<file path="src/rtl/ste_avg_iir_mc.sv">
// Multi-channel time-multiplexed exponential moving average, alpha = 2^-k.
// One shared datapath, per-channel fixed-point state with FRAC_W guard bits.
module ste_avg_iir_mc #(
    parameter int DATA_W = 16,
    parameter int CH_N   = 4,
    parameter int CH_W   = (CH_N > 1) ? $clog2(CH_N) : 1,
    parameter int FRAC_W = 8,
    parameter int K_W    = 4,
    parameter int MAX_K  = 12
) (
    input  logic              clk,
    input  logic              rst,
    input  logic [DATA_W-1:0] din_i,
    input  logic [CH_W-1:0]   din_ch_i,
    input  logic              din_vld_i,
    input  logic [K_W-1:0]    k_i,
    input  logic              avg_en_i,
    input  logic              avg_clr_i,
    output logic [DATA_W-1:0] dout_o,
    output logic [CH_W-1:0]   dout_ch_o,
    output logic              dout_vld_o
);

    localparam int S_W = DATA_W + FRAC_W;
    localparam logic [CH_W:0]    CH_LIM = (CH_W + 1)'(CH_N);
    localparam logic [K_W-1:0]   K_MAX  = K_W'(MAX_K);
    localparam logic [S_W-1:0]   HALF   = S_W'(1) << (FRAC_W - 1);

    logic [S_W-1:0]   s_q [CH_N];
    logic [CH_N-1:0]  seeded_q;

    logic                ch_ok;
    logic                accept;
    logic                seeded_cur;
    logic [S_W-1:0]      s_cur;
    logic [S_W-1:0]      x;
    logic [S_W-1:0]      s_new;
    logic [S_W-1:0]      rnd;
    logic [K_W-1:0]      ke;
    logic signed [S_W:0] d;
    logic signed [S_W:0] d_sh;

    always_comb begin
        ch_ok      = {1'b0, din_ch_i} < CH_LIM;
        accept     = din_vld_i && ch_ok;
        s_cur      = '0;
        seeded_cur = 1'b0;
        for (int c = 0; c < CH_N; c++) begin
            if (din_ch_i == CH_W'(c)) begin
                s_cur      = s_q[c];
                seeded_cur = seeded_q[c];
            end
        end
        x    = {din_i, {FRAC_W{1'b0}}};
        ke   = (k_i > K_MAX) ? K_MAX : k_i;
        d    = $signed({1'b0, x}) - $signed({1'b0, s_cur});
        d_sh = d >>> ke;
        // A clear in the same cycle leaves the channel unseeded, so the sample seeds it.
        if (avg_clr_i || !seeded_cur || !avg_en_i) begin
            s_new = x;
        end else begin
            s_new = s_cur + S_W'(d_sh);
        end
        rnd = s_new + HALF;
    end

    always_ff @(posedge clk) begin
        if (rst) begin
            for (int c = 0; c < CH_N; c++) begin
                s_q[c] <= '0;
            end
            seeded_q   <= '0;
            dout_o     <= '0;
            dout_ch_o  <= '0;
            dout_vld_o <= 1'b0;
        end else begin
            dout_vld_o <= accept;
            for (int c = 0; c < CH_N; c++) begin
                if (avg_clr_i) begin
                    s_q[c]      <= '0;
                    seeded_q[c] <= 1'b0;
                end
                if (accept && din_ch_i == CH_W'(c)) begin
                    s_q[c]      <= s_new;
                    seeded_q[c] <= 1'b1;
                end
            end
            if (accept) begin
                dout_o    <= DATA_W'(rnd >> FRAC_W);
                dout_ch_o <= din_ch_i;
            end
        end
    end

endmodule

</file>
<file path="config.mk">
export PLATFORM = ihp-sg13g2
export DESIGN_NAME = ste_avg_iir_mc
export DESIGN_NICKNAME = d
export VERILOG_FILES = /design/src/rtl/ste_avg_iir_mc.sv
export SDC_FILE = /design/constraint.sdc
export NUM_CORES = 1
export LEC_CHECK = 0
export BUFFER_PORTS_ARGS = -buffer_cell sg13g2_buf_2
export CELL_PAD_IN_SITES_DETAIL_PLACEMENT = 1
export CELL_PAD_IN_SITES_GLOBAL_PLACEMENT = 1
export CORE_MARGIN = 20
export CORE_UTILIZATION = 40
export CTS_CLUSTER_SIZE = 4
export DETAILED_ROUTE_END_ITERATION = 12
export PLACE_DENSITY_LB_ADDON = 0.3
export SLEW_MARGIN = 25
export SYNTH_ARGS = -nofsm -noshare
export SYNTH_HDL_FRONTEND = slang
export SYNTH_SLANG_ARGS = --single-unit
</file>
<file path="constraint.sdc">
create_clock -name clk -period 8 [get_ports clk]
set_input_delay 1.6 -clock clk [delete_from_list [all_inputs] [get_ports clk]]
set_output_delay 1.6 -clock clk [all_outputs]
set_load 0.02 [all_outputs]
</file>
* Yosys cells after proc, flatten, opt, wreduce, memory -nomap -nowiden
Memories as Yosys holds them, arrays and structs flattened. Cells that the tools add are included.
Cells by class: add/sub/neg operators 3, magnitude comparators 1, equal/unequal tests 3, shift-type cells 1, multiplexer cells 40, bitwise logic cells 8, reduce and logical (&&, ||, !) cells 13
Operators with widths (count):
- $mux W24 | 13
- $mux W1 | 26
- $sshr A25 B4 Y24 | 1
- $sub A24 B24 Y25 | 1
- $add A24 B24 Y24 | 1
- $add A24 B8 Y24 const B | 1
- $or A1 B1 Y1 | 8
- $reduce_bool A2 Y1 | 4
- $eq A2 B2 Y1 const B | 2
- $gt A4 B4 Y1 const B | 1
- $logic_and A1 B1 Y1 | 4
- $mux W4 | 1
- $eq A2 B1 Y1 const B | 1
- $logic_not A1 Y1 | 2
- $logic_not A2 Y1 | 1
- $logic_or A1 B1 Y1 | 2
Storage, ports and cells: bits in registers 23, bits in writable memories 96, logic and storage cells 77, memories 1
Memory list:
- s_q | words 4, bits a word 24, read ports 4, clocked after Yosys merged registers in 0, write ports 4, RTL line 29 | logic [S_W-1:0] s_q [CH_N];

* Logic depth before layout (Yosys ltp)
Gate-level depths: netlist (run 1).
word-level depth 10, depth in mapped cells 32

* Worst setup path before layout (run 1)
OpenSTA, ideal clock, no wires.
path type input port to flip-flop, start input port din_ch_i[1], end register dout_o[14], library setup time 0.122 ns, data arrival time 5.365 ns, path slack 2.513 ns, stages 31, cell sequence buf_8 mux4_1 buf_4 nor4_2 buf_4 and3_1 buf_8 or3_1 buf_4 a221oi_1 or4_1 nor3_1 a221oi_1 mux4_1 xnor2_1 nor4_2 and2_1 or4_1 and3_2 buf_8 a21o_1 a21oi_2 or4_1 and3_1 buf_4 nor4_2 nand3b_1 nor3_2 nand3_1 xnor2_1 a21oi_2
On the way: longest elaborated chain between the ends 10
Ends and longest elaborated chain:
- from (decl) | RTL line 14 | input logic [CH_W-1:0] din_ch_i,
- $logic_not A2 Y1 | RTL line 49 | if (din_ch_i == CH_W'(c)) begin
- $mux W24 / $mux W1 (equally long branches) (4 in a row) | RTL line 49
- $sub A24 B24 Y25 / $logic_not A1 Y1 (equally long branches) | RTL line 56, 59
- $sshr A25 B4 Y24 / $logic_or A1 B1 Y1 (equally long branches) | RTL line 57, 59
- $add A24 B24 Y24 / $logic_or A1 B1 Y1 (equally long branches) | RTL line 62, 59
- $mux W24 (*) | RTL line 59 | if (avg_clr_i || !seeded_cur || !avg_en_i) begin
- $add A24 B8 Y24 (*) | RTL line 64 | rnd = s_new + HALF;
- to (signal assigned) | RTL line 89 | dout_o <= DATA_W'(rnd >> FRAC_W);
- to (decl) | RTL line 19 | output logic [DATA_W-1:0] dout_o,
Mark *: on every way between the ends. The rest lies on a longest branch, timed or not. A chain may end at the register's enable or synchronous reset.

* Final worst setup path (run 1)
start input port din_ch_i[0], end register dout_o[14]
The elaborated chain is that of the path after synthesis.

==> results.txt, run 1 <==
The total area inside the core boundary comes to 0.0460 mm². Across all hold checks on the routed design, the worst slack comes to 0.283 ns. TritonCTS built the clock tree. The number of storage elements in the synthesis netlist works out to 119. Dividing the detail-routed wire length by the instance count gives 30.1 µm.

In this run the tool buffered the top-level ports with 45 buffer cells. Leaving out fill and tap cells, the most frequent cell in the layout is nand2_1. Timing would allow up to 151 MHz. The initial utilization of the core area, before any placement, comes to 41.2%. The worst clock skew is 0.0109 ns, and the CTS buffer count is 49. The completed layout was analyzed and its total power is 1.95 mW. The tools report the overall die area as 0.0664 mm². The antenna diode instance count was 0.

The ratio of cells with drive above 1 in the final layout came out at 8.48%. The total non-filler cell area in the finished layout is 0.0212 mm². Synthesis handed over a netlist of 1,364 instances. After synthesis, flip-flops and latches occupy 30.8% of the total area. Clock-pin slew was measured on the worst setup and hold paths at 0.02 ns. At the pin with the least slew margin, the transition time is 0.449 ns. Using the TritonRoute via totals, the vias-per-cell ratio works out to 6.59.

The path class of the lowest-slack min-delay path is reg2reg. The most used flip-flop cell after synthesis is dfrbpq_1. In the final timing run, aggregate negative setup slack is 0 ns. Summed over all layers, the routed wires come to 46,900 µm. The amount of wire on Metal4 after detailed routing is 1580 µm. The tools report the number of max-fanout violations in the final report as 1. For this run, design rule violations remaining after detail routing come to 0. For the max capacitance violation total, the log shows 0.

From synthesis to final layout, the design area changed by 12.0%. After detailed placement, the total cell area comes to 0.0197 mm². In the finished design, the share of the clock period the worst path needs comes to 82.5%.

The cell total after placement is 1,499, and the clock period minus worst slack is 6.60 ns. In this run the remaining antenna-violating nets after routing total 0. The run gives 0 as the final hold violation count.

Reg2reg setup slack: 2.87 ns. After clock tree synthesis, the flow added hold-fix buffers numbering 0. The Metal3 layer wire length in the routed design was 21,100 µm; the largest fanout on the critical path was 8.

For the final number of max-transition violations, the log shows 0. Critical path endpoint category: a flop. The HPWL after detailed placement is 37,900 µm. For the number of warnings printed during yosys synthesis, the log shows 1.

Counting along the longest clock path gives a buffer depth of 3. From bottom edge to top edge, the die measures 258 µm. Element type at the critical path start: a primary input.

The tools report the worst slew margin relative to its limit as 82.1%. The final reports fail on max-fanout violations. From left edge to right edge, the die measures 258 µm.

In this run the count of I/O pins placed on the die edge is 46. The setup path with the least slack is of type in2reg. The run gives 44 as the count of different cell masters after synthesis. The flow ran to the end, but the final reports show violations. The cell count of the worst reg-to-reg path is 25, and the total congestion overflow is 0.

Synthesized area: 0.0189 mm². Counting instances, the worst hold path has a depth of 2. Tap insertion was completed with 0 tapcells.

Dividing the synthesized area by the synthesized cell count gives 13.9 µm². In the final routing, the length of wire on Metal2 measures 24,200 µm. Setup repair after global routing left no endpoint under its margin. The pin count of the biggest net entering global routing came out at 17. For the worst setup path, the data required time is 8.24 ns.

The via count of the routed design is 10,300. For the number of global-route vias before repair, the log shows 10,600. The number of antenna violations at the first check in global routing was 0; the CTS H-tree depth was 5. The run gives 0 as the post-CTS setup buffer count.

The finished layout holds 1,557 standard cells, fillers aside. Leaving out fill and tap cells, the most frequent cells in the layout are 193 x nand2_1, 175 x o21ai_1, 119 x dfrbpq_1, 119 x tiehi, 99 x nor2_1. The final layout contains 1,577 nets. The first detailed-routing pass took 5 iterations.

The first global-routing pass estimated 72,300 µm of wire. The first routing iteration left 518 violations. Clock tree synthesis selected as its root buffer the cell buf_8. The power per cell area is 91.8 mW/mm², and the setup violation total in the final timing report is 0.

The final weighted congestion in routability-driven placement was 0.490; the number of gates resized after cts was 0. The tree built by TritonCTS fans out to 119 sinks. The logs give 9.25% for the all-layer global routing usage and 56 for the standard-cell row count. The largest voltage drop on the vdd net came out at 2460 µV.

Leakage power: 1500 nW. The later-pin clock latency in the skew report is 0.37 ns, and the worst endpoint data arrival time is 6.85 ns.
## worst max-delay path, stage by stage
cell      delay [ns]
buf_2           0.13
buf_1           0.25
mux4_1          0.32
buf_1           0.23
a22oi_1         0.13
nand3_1         0.20
a221oi_1        0.12
nor3_1          0.24
nand3_1         0.30
mux4_1          0.29
a221oi_1        0.35
nand2b_1        0.20
nor2b_1         0.11
a22oi_1         0.13
o21ai_1         0.13
o21ai_1         0.14
xnor2_1         0.11
mux2_1          0.26
or3_1           0.20
a221oi_1        0.13
o21ai_1         0.22
nor4_2          0.19
nand3b_1        0.24
nor3_2          0.20
nand3_1         0.17
xnor2_1         0.14
a21oi_2         0.09
## flip-flops by register name, indices dropped and copies added (netlist names)
register / cells
dout_ch_o: 2
dout_o: 16
dout_vld_o: 1
s_q: 96
seeded_q: 4
## logic make-up (layout without fill, tap and decap cells)
logic type | after synthesis | in the layout | synth area share, %
and+or+nand+nor | 577 | 577 | 27.4
AOI/OAI and AO/OA | 353 | 353 | 18.8
buffers and inverters | 184 | 259 | 8.23
DFF | 119 | 119 | 30.8
xor gates and xnor gates | 69 | 69 | 5.29
muxes | 61 | 61 | 9.54
other | 1 | 119 | 0.0383
## path summary, 6_finish.rpt
check                             endpoint         from
worst min register to register   s_q[1][5]    s_q[1][5]
worst max-delay path            dout_o[14]  din_ch_i[0]
worst min-delay path             s_q[1][5]    s_q[1][5]
worst max register to register  dout_o[14]    s_q[2][9]
## metal layers
metal | vias to the layer above | share of wire (%) | track usage, %
Metal1 | 5164 | - | -
Metal2 | 4834 | 51 | 22.8
Metal3 | 262 | 45 | 14.9
Metal4 | 4 | 3.4 | 0.0788
Metal5 | - | 0.11 | 0
## synth_stat cells, types with 27 or more instances
library cell | count | area [µm²]
nor3_1 | 27 | 245
o21ai_1 | 175 | 1590
a21oi_1 | 86 | 780
a221oi_1 | 34 | 494
nand3_1 | 41 | 372
inv_1 | 64 | 348
dfrbpq_1 | 119 | 5830
and2_1 | 41 | 372
nor2_1 | 99 | 719
nand2_1 | 193 | 1400
buf_1 | 77 | 559
xnor2_1 | 58 | 842
a22oi_1 | 27 | 293
mux4_1 | 35 | 1330
nand2b_1 | 28 | 254
## report_power, final
part,switching [mW],internal (mW)
registers,0.00488,0.824
logic,0.174,0.106
clock network,0.243,0.595
total,0.422,1.52
## final cells by class
class	instances	area (µm²)
fillers	3302	24800
multi-input cells	1060	11600
flip-flops and latches	119	5830
clock buffers	49	1500
repair buffers	136	1070
tie cells	119	864
inverters	65	356
clock inverters	9	49.0
## metrics by stage
| step | util (%) | worst slack, ns |
|---|---|---|
| 2_1_floorplan | - | 2.51 |
| 3_3_place_gp | 42.7 | 1.20 |
| 3_5_place_dp | 42.7 | 1.12 |
| 4_1_cts | 46.1 | 1.47 |
| 5_1_grt | 46.1 | 1.00 |
| 6_report | 46.1 | 1.40 |
(Power assumes the default switching activity.)
==> run 2: changes to the inputs <==
- ABC_AREA: default -> 1
- clock period: 8 -> 6.8 ns (I/O delays scaled with it)
==> results.txt, run 2 <==
The final weighted congestion in routability-driven placement came out at 0.492 (was 0.490). The most numerous cell on the critical path is nand2_2. The tools report the cell count after synthesis as 1,234 (was 1,364).

The leading cell type in the layout, fill and taps excluded is nand2_1 (unchanged). Endpoint of the worst hold-timing path: s_q[1][19] (was s_q[1][5]). The mean post-synth cell area came out at 12.5 µm² (was 13.9 µm²). The run gives 0 (unchanged) as the setup violation total in the final timing report. TritonCTS built the clock tree. The tools report the pin count of the biggest net entering global routing as 17 (unchanged). Final worst-path cycle share: 91.0%. The flow ran to the end, but the final reports show violations.

For the number of top-level pins, the log shows 46 (unchanged). The run gives 40.7% (was 41.2%) as the starting density of the core. Ratio of cells with drive above 1 in the final layout: 10.7% (was 8.48%). The hold path startpoint was s_q[1][19] (was s_q[1][5]).

The setup TNS is 0 ns (unchanged). The stage delay of the slowest cell on the critical path is 0.18 ns (was 0.35 ns). The slowest cell on the critical path was nand3_1 (was a221oi_1). Cell count of the worst reg-to-reg path: 54 (was 25). The run gives 0 (unchanged) as the number of nets with antenna violations after detailed routing. The total half-perimeter wirelength after legalization and detailed placement is 30,000 µm (was 37,900 µm), and the total routed wire length on the Metal2 layer is 19,400 µm (was 24,200 µm). The average wire per cell in the routed design is 25.4 µm (was 30.1 µm). Cell taking the most area after synthesis: dfrbpq_1 (unchanged). The CTS buffer count was 49 (unchanged). The overall die area came out at 0.0557 mm² (was 0.0664 mm²). Number of DRC markers after the initial detailed-route iteration: 373 (was 518). The worst setup slack after layout is 0.611 ns (was 1.40 ns).

Reg-to-reg endpoint: dout_o[15] (was dout_o[14]). The leakage power is 1150 nW (was 1500 nW). The buffer type at the clock tree root is buf_8 (unchanged). The top register by number of flip-flops was s_q (unchanged).

The number of flip-flops under the largest register name was 96 (unchanged); the total of buffers placed on input and output ports was 45 (unchanged). Based on the critical path, the design can be clocked at up to 162 MHz. The vias per cell was 5.77 (was 6.59). The kind of critical path is in2reg (unchanged). Violated checks: max-fanout violations (unchanged). The layout-stage area growth over the synthesis result works out to 19.0% (was 12.0%). Most common library cells after synthesis: 316 x nand2_1, 149 x o21ai_1, 119 x dfrbpq_1 (was 193 x nand2_1, 175 x o21ai_1, 119 x dfrbpq_1). Registers with the highest flip-flop counts: s_q (96), dout_o (16), seeded_q (4) (unchanged).

The vertical extent of the die was 236 µm (was 258 µm). The number of warnings printed during yosys synthesis is 1 (unchanged). The post-route core utilization is 48.4% (was 46.1%). For the number of antenna violations at the first check in global routing, the log shows 0 (unchanged). The number of max-fanout violations in the final report is 1 (unchanged).

The max capacitance violation total was 0 (unchanged). Most used flip-flop cell after synthesis: dfrbpq_1 (unchanged). The largest voltage drop on the vdd net is 2020 µV (was 2460 µV).

The number of hold buffers added after cts was 0 (unchanged); the wire length of the first global-routing pass was 58,900 µm (was 72,300 µm). The placed instance area is 0.0166 mm² (was 0.0197 mm²). The Metal3 layer wire length in the routed design was 17,300 µm (was 21,100 µm). The number of inserted filler cells in the final layout was 2,839 (was 3,302).

The actual slew at the worst max-slew pin works out to 0.451 ns (was 0.449 ns). The total non-filler cell area in the finished layout is 0.0183 mm² (was 0.0212 mm²). The path class of the lowest-slack min-delay path is reg2reg (unchanged). The run gives 8,539 (was 10,300) as the via count of the routed design.

The run gives 37.9% (was 30.8%) as the share of synthesized area occupied by flip-flops and latches. The number of storage elements in the synthesis netlist is 119 (unchanged), and the number of tap cells inserted is 0 (unchanged). The tools report the final instance count without filler cells as 1,479 (was 1,557). Setup repair after global routing left no endpoint under its margin.

The run gives 0 (unchanged) as the antenna diode instance count. The number of global-route vias before repair was 9,172 (was 10,600); the clock period minus worst slack was 6.19 ns. The logs give 7.05 ns (was 8.24 ns) for the data required time of the worst path and 0.0154 mm² (was 0.0189 mm²) for the synthesized area. The power per cell area is 119 mW/mm² (was 91.8 mW/mm²), and the standard-cell row count is 51 (was 56). The startpoint of the worst-slack reg-to-reg timing path is s_q[1][0] (was s_q[2][9]). The worst slew margin relative to its limit was 82.0% (was 82.1%).

The tools report the worst clock skew as 0.00836 ns (was 0.0109 ns). The run gives 0 (unchanged) as the final hold violation count. The layout net count was 1,499 (was 1,577). The element type at the critical path start was a primary input (unchanged). The number of buffers on the longest clock path is 3 (unchanged), and the worst endpoint data arrival time is 6.44 ns (was 6.85 ns).

Detailed-router iteration count before antenna repair: 4 (was 5). Most frequent cells in the layout: 316 x nand2_1, 149 x o21ai_1, 119 x dfrbpq_1, 119 x tiehi, 109 x nand3_1 (was 193 x nand2_1, 175 x o21ai_1, 119 x dfrbpq_1, 119 x tiehi, 99 x nor2_1). The DRC violations left was 0 (unchanged); the core box area was 0.0378 mm² (was 0.0460 mm²). The most used standard cell by instance count after synthesis is nand2_1 (unchanged).

The critical path endpoint category is a flop (unchanged). The logs give 119 (unchanged) for the number of sinks driven by the clock tree and 1.66 ns (was 2.87 ns) for the reg2reg setup slack. The CTS H-tree depth is 5 (unchanged). The sum of routed wire length over all layers is 37,600 µm (was 46,900 µm), and the cell total after placement is 1,411 (was 1,499). The clock-pin slew of the registers on the worst-case setup and hold paths came out at 0.02 ns (about the same).

For the total power draw, the log shows 2.18 mW (was 1.95 mW). The all-layer global routing usage was 8.98% (was 9.25%); the largest fanout on the critical path was 6 (was 8). The area share of the leading cell type in the synthesized netlist works out to 37.9% (was 30.8%). The final number of max-transition violations was 0 (unchanged); the later-pin clock latency in the skew report was 0.37 ns (about the same). The number of instances on the worst hold path is 2 (unchanged), and the die width is 236 µm (was 258 µm).

Worst hold slack: 0.288 ns (was 0.283 ns). Cell types with the largest area share after synthesis: dfrbpq_1 38%, nand2_1 15%, o21ai_1 8.8% (was dfrbpq_1 31%, o21ai_1 8.4%, nand2_1 7.4%). The run gives 816 µm (was 1580 µm) as the amount of wire on Metal4 after detailed routing. The tools report the count of different cell masters after synthesis as 34 (was 44). The run gives 0.0661 ns (was 1.12 ns) as the pre-CTS setup slack. The tools report the total congestion overflow as 0 (unchanged).
run 2: cells by family after synthesis:
logic type / share of synthesized area, %
multiplexers: 0.236
AO/OA/AOI/OAI: 17.3
AND/OR/NAND/NOR: 33.9
flip-flops: 37.9
XOR/XNOR: 3.31
buffers and inverters: 7.26
other: 0.0472
run 2: how the worst max path moves through the flow:
| stage | endpoint | startpoint | depth (start not counted) | slack (ns) |
|---|---|---|---|---|
| 6_report | dout_o[15] | din_ch_i[1] | 57 | 0.61 |
| 4_1_cts | dout_o[15] | din_ch_i[1] | 54 | 0.37 |
| 5_1_grt | dout_o[15] | din_ch_i[1] | 54 | 0.01 |
| 2_1_floorplan | dout_o[15] | din_ch_i[0] | 52 | 1.33 |
| 3_5_place_dp | dout_o[15] | din_ch_i[1] | 54 | 0.07 |
| 3_3_place_gp | dout_o[15] | din_ch_i[1] | 53 | 0.24 |
run 2: final cells by class:
class / count / area (µm²) / area share (%)
Clock buffer: 49 / 1500 / 8.23
Clock inverter: 9 / 49.0 / 0.268
Inverter: 101 / 557 / 3.05
Multi-Input combinational cell: 950 / 8440 / 46.2
Sequential cell: 119 / 5830 / 31.9
Tie cell: 119 / 864 / 4.72
Timing Repair Buffer: 132 / 1040 / 5.70
run 2: timing repair:
item,CTS,global route
setup buffers,0,10
setup endpoints to repair,0,3
gates resized for setup,0,5
run 2: metal layers:
metal / vias up / global-route usage [%] / part of all wire (%)
Metal2: 3920 / 21.3 / 52
Metal5: - / 0 / 0.051
Metal1: 4492 / - / -
Metal4: 2 / 0.173 / 2.2
Metal3: 125 / 15.1 / 46
run 2: power by group:
group / total [mW] / switching, mW / internal [mW]
Sequential: 0.976 / 0.00604 / 0.970
Combinational: 0.229 / 0.155 / 0.0744
Clock: 0.979 / 0.278 / 0.700
Total: 2.18 / 0.438 / 1.74
run 2: critical path: cells and delay by family:
kind	cells	cell delay, ns
AO/OA/AOI/OAI	2	0.22
AND/OR/NAND/NOR	52	4.60
buffers and inverters	3	0.23
==> run 3: changes to the inputs <==
- PLACE_DENSITY: default -> 0.8
- PLACE_DENSITY_LB_ADDON: 0.3 -> default
==> results.txt, run 3 (synthesis gave the netlist of run 2 again) <==
The critical path endpoint category was a flop (unchanged). The worst slew margin relative to its limit came out at 85.9% (was 82.0%). The highest attainable clock frequency was 160 MHz (was 162 MHz); the setup TNS was 0 ns (unchanged).

The CTS H-tree depth is 5 (unchanged). The logs give 1 (unchanged) for the number of max-fanout violations in the final report and 9.05% (was 8.98%) for the all-layer global routing usage. The die width was 236 µm (unchanged). Worst hold slack: 0.288 ns (about the same). The total power draw was 2.19 mW (was 2.18 mW); the starting density of the core was 40.7% (unchanged). Setup violation total in the final timing report: 0 (unchanged). The stage delay of the slowest cell on the critical path is 0.24 ns (was 0.18 ns), and the detailed-router iteration count before antenna repair is 4 (unchanged). The sum of routed wire length over all layers came out at 38,000 µm (was 37,600 µm). The tools report the buffer type at the clock tree root as buf_8 (unchanged).

The number of top-level pins was 46 (unchanged); the antenna diode instance count was 0 (unchanged). The kind of critical path is in2reg (unchanged). For the later-pin clock latency in the skew report, the log shows 0.37 ns (about the same). Leakage power: 1150 nW (about the same). Top register by number of flip-flops: s_q (unchanged). Registers with the highest flip-flop counts: s_q (96), dout_o (16), seeded_q (4) (unchanged). The number of DRC markers after the initial detailed-route iteration came out at 364 (was 373).

Number of buffers and inverters on the critical path: 3 (unchanged). The final hold violation count is 0 (unchanged), and the clock period minus worst slack is 6.26 ns (was 6.19 ns). The final weighted congestion in routability-driven placement came out at 0.494 (was 0.492). The core box area is 0.0378 mm² (unchanged). Violated checks: max-fanout violations (unchanged). The tools report the element type at the critical path start as a primary input (unchanged). Leading cell type in the layout, fill and taps excluded: nand2_1 (unchanged). The power per cell area was 120 mW/mm² (was 119 mW/mm²); the layout net count was 1,502 (was 1,499). The run gives 48.5% (was 48.4%) as the post-route core utilization. The actual slew at the worst max-slew pin is 0.355 ns (was 0.451 ns), and the number of antenna violations at the first check in global routing is 0 (unchanged). The number of hold buffers added after cts came out at 0 (unchanged). The logs give 6.51 ns (was 6.44 ns) for the worst endpoint data arrival time and 17 (unchanged) for the pin count of the biggest net entering global routing.

The dominant delay contributor by cell family on the critical path is simple AND/OR/NAND/NOR gates (unchanged). The run gives 8,604 (was 8,539) as the via count of the routed design. Most frequent cells in the layout: 315 x nand2_1, 149 x o21ai_1, 119 x dfrbpq_1, 119 x tiehi, 109 x nand3_1 (was 316 x nand2_1, 149 x o21ai_1, 119 x dfrbpq_1, 119 x tiehi, 109 x nand3_1).

The final number of max-transition violations came out at 0 (unchanged). The total of buffers placed on input and output ports works out to 45 (unchanged). The data required time of the worst path came out at 7.05 ns (about the same). For the worst clock skew, the log shows 0.00789 ns (was 0.00836 ns). Total half-perimeter wirelength after legalization and detailed placement: 30,300 µm (was 30,000 µm). For the DRC violations left, the log shows 0 (unchanged).

TritonCTS built the clock tree. The number of buffers on the longest clock path was 3 (unchanged). The average wire per cell in the routed design was 25.6 µm (was 25.4 µm); the number of tap cells inserted was 0 (unchanged). The clock-pin slew of the registers on the worst-case setup and hold paths was 0.02 ns (about the same); the pre-CTS setup slack was 0.192 ns (was 0.0661 ns). The largest voltage drop on the vdd net is 3830 µV (was 2020 µV), and the total congestion overflow is 0 (unchanged). The vertical extent of the die is 236 µm (unchanged), and the largest fanout on the critical path is 8 (was 6).

Number of sinks driven by the clock tree: 119 (unchanged). The slowest cell on the critical path is a21oi_1 (was nand3_1). The final worst-path cycle share was 92.1% (was 91.0%). The worst setup slack after layout was 0.538 ns (was 0.611 ns).

The most numerous cell on the critical path was nand2_1 (was nand2_2). The reg2reg setup slack was 1.66 ns (about the same); the max capacitance violation total was 0 (unchanged). The vias per cell came out at 5.81 (was 5.77). Setup repair after global routing left no endpoint under its margin. The layout-stage area growth over the synthesis result is 19.0% (about the same). Number of nets with antenna violations after detailed routing: 0 (unchanged). Path class of the lowest-slack min-delay path: reg2reg (unchanged). The CTS buffer count was 49 (unchanged). The wire length of the first global-routing pass is 58,800 µm (was 58,900 µm), and the overall die area is 0.0557 mm² (unchanged). The run finished, with violations left. The standard-cell row count is 51 (unchanged), and the number of flip-flops under the largest register name is 96 (unchanged). The ratio of cells with drive above 1 in the final layout was 10.5% (was 10.7%); the number of global-route vias before repair was 8,996 (was 9,172).
-- run 3: cell types whose count changed in the layout (fill, tap and decap cells not counted), sizes merged --
cell | before | now
buf | 181 | 184
-- run 3: worst paths after layout --
| kind | start | depth (start not counted) | end |
|---|---|---|---|
| setup / recovery | din_ch_i[0] | 55 | dout_o[15] |
| hold / removal | s_q[1][17] | 2 | s_q[1][17] |
| setup reg to reg | s_q[3][1] | 52 | dout_o[15] |
| hold reg to reg | s_q[1][17] | 2 | s_q[1][17] |
-- run 3: layout make-up --
cell class,count,area [µm²]
clock buffers,49,1500
clock inverters,9,49.0
fillers,2835,19500
inverters,101,557
multi-input cells,950,8430
flip-flops and latches,119,5830
tie cells,119,864
repair buffers,135,1060
-- run 3: stage by stage --
stage,cell area [µm²],std cells
6_report,18300,1482
5_1_grt,18300,1482
4_1_cts,18200,1473
3_5_place_dp,16700,1415
3_3_place_gp,16700,1415
2_1_floorplan,16200,1352
-- run 3: tightest hold or removal path, stage by stage (launching register included) --
cell,delay [ns]
dfrbpq_1,0.17
nand2_1,0.04
o21ai_1,0.04
-- run 3: what timing repair did --
item,in CTS,in global routing
gates resized for setup,0,2
setup buffers,0,9
hold endpoints to repair,0,0
setup endpoints to repair,0,5
-- run 3: routing by layer --
metal   GRT usage, %  wire [µm]  share of wire (%)
Metal4             0        745                2.0
Metal3          15.0      17600                 46
Metal2          21.9      19700                 52
Metal5             0          0                  0
-- run 3: where the power goes --
group,switching (mW),internal (mW),total (mW)
clock network,0.279,0.700,0.980
registers,0.00596,0.970,0.976
logic,0.156,0.0741,0.231
total,0.441,1.74,2.19
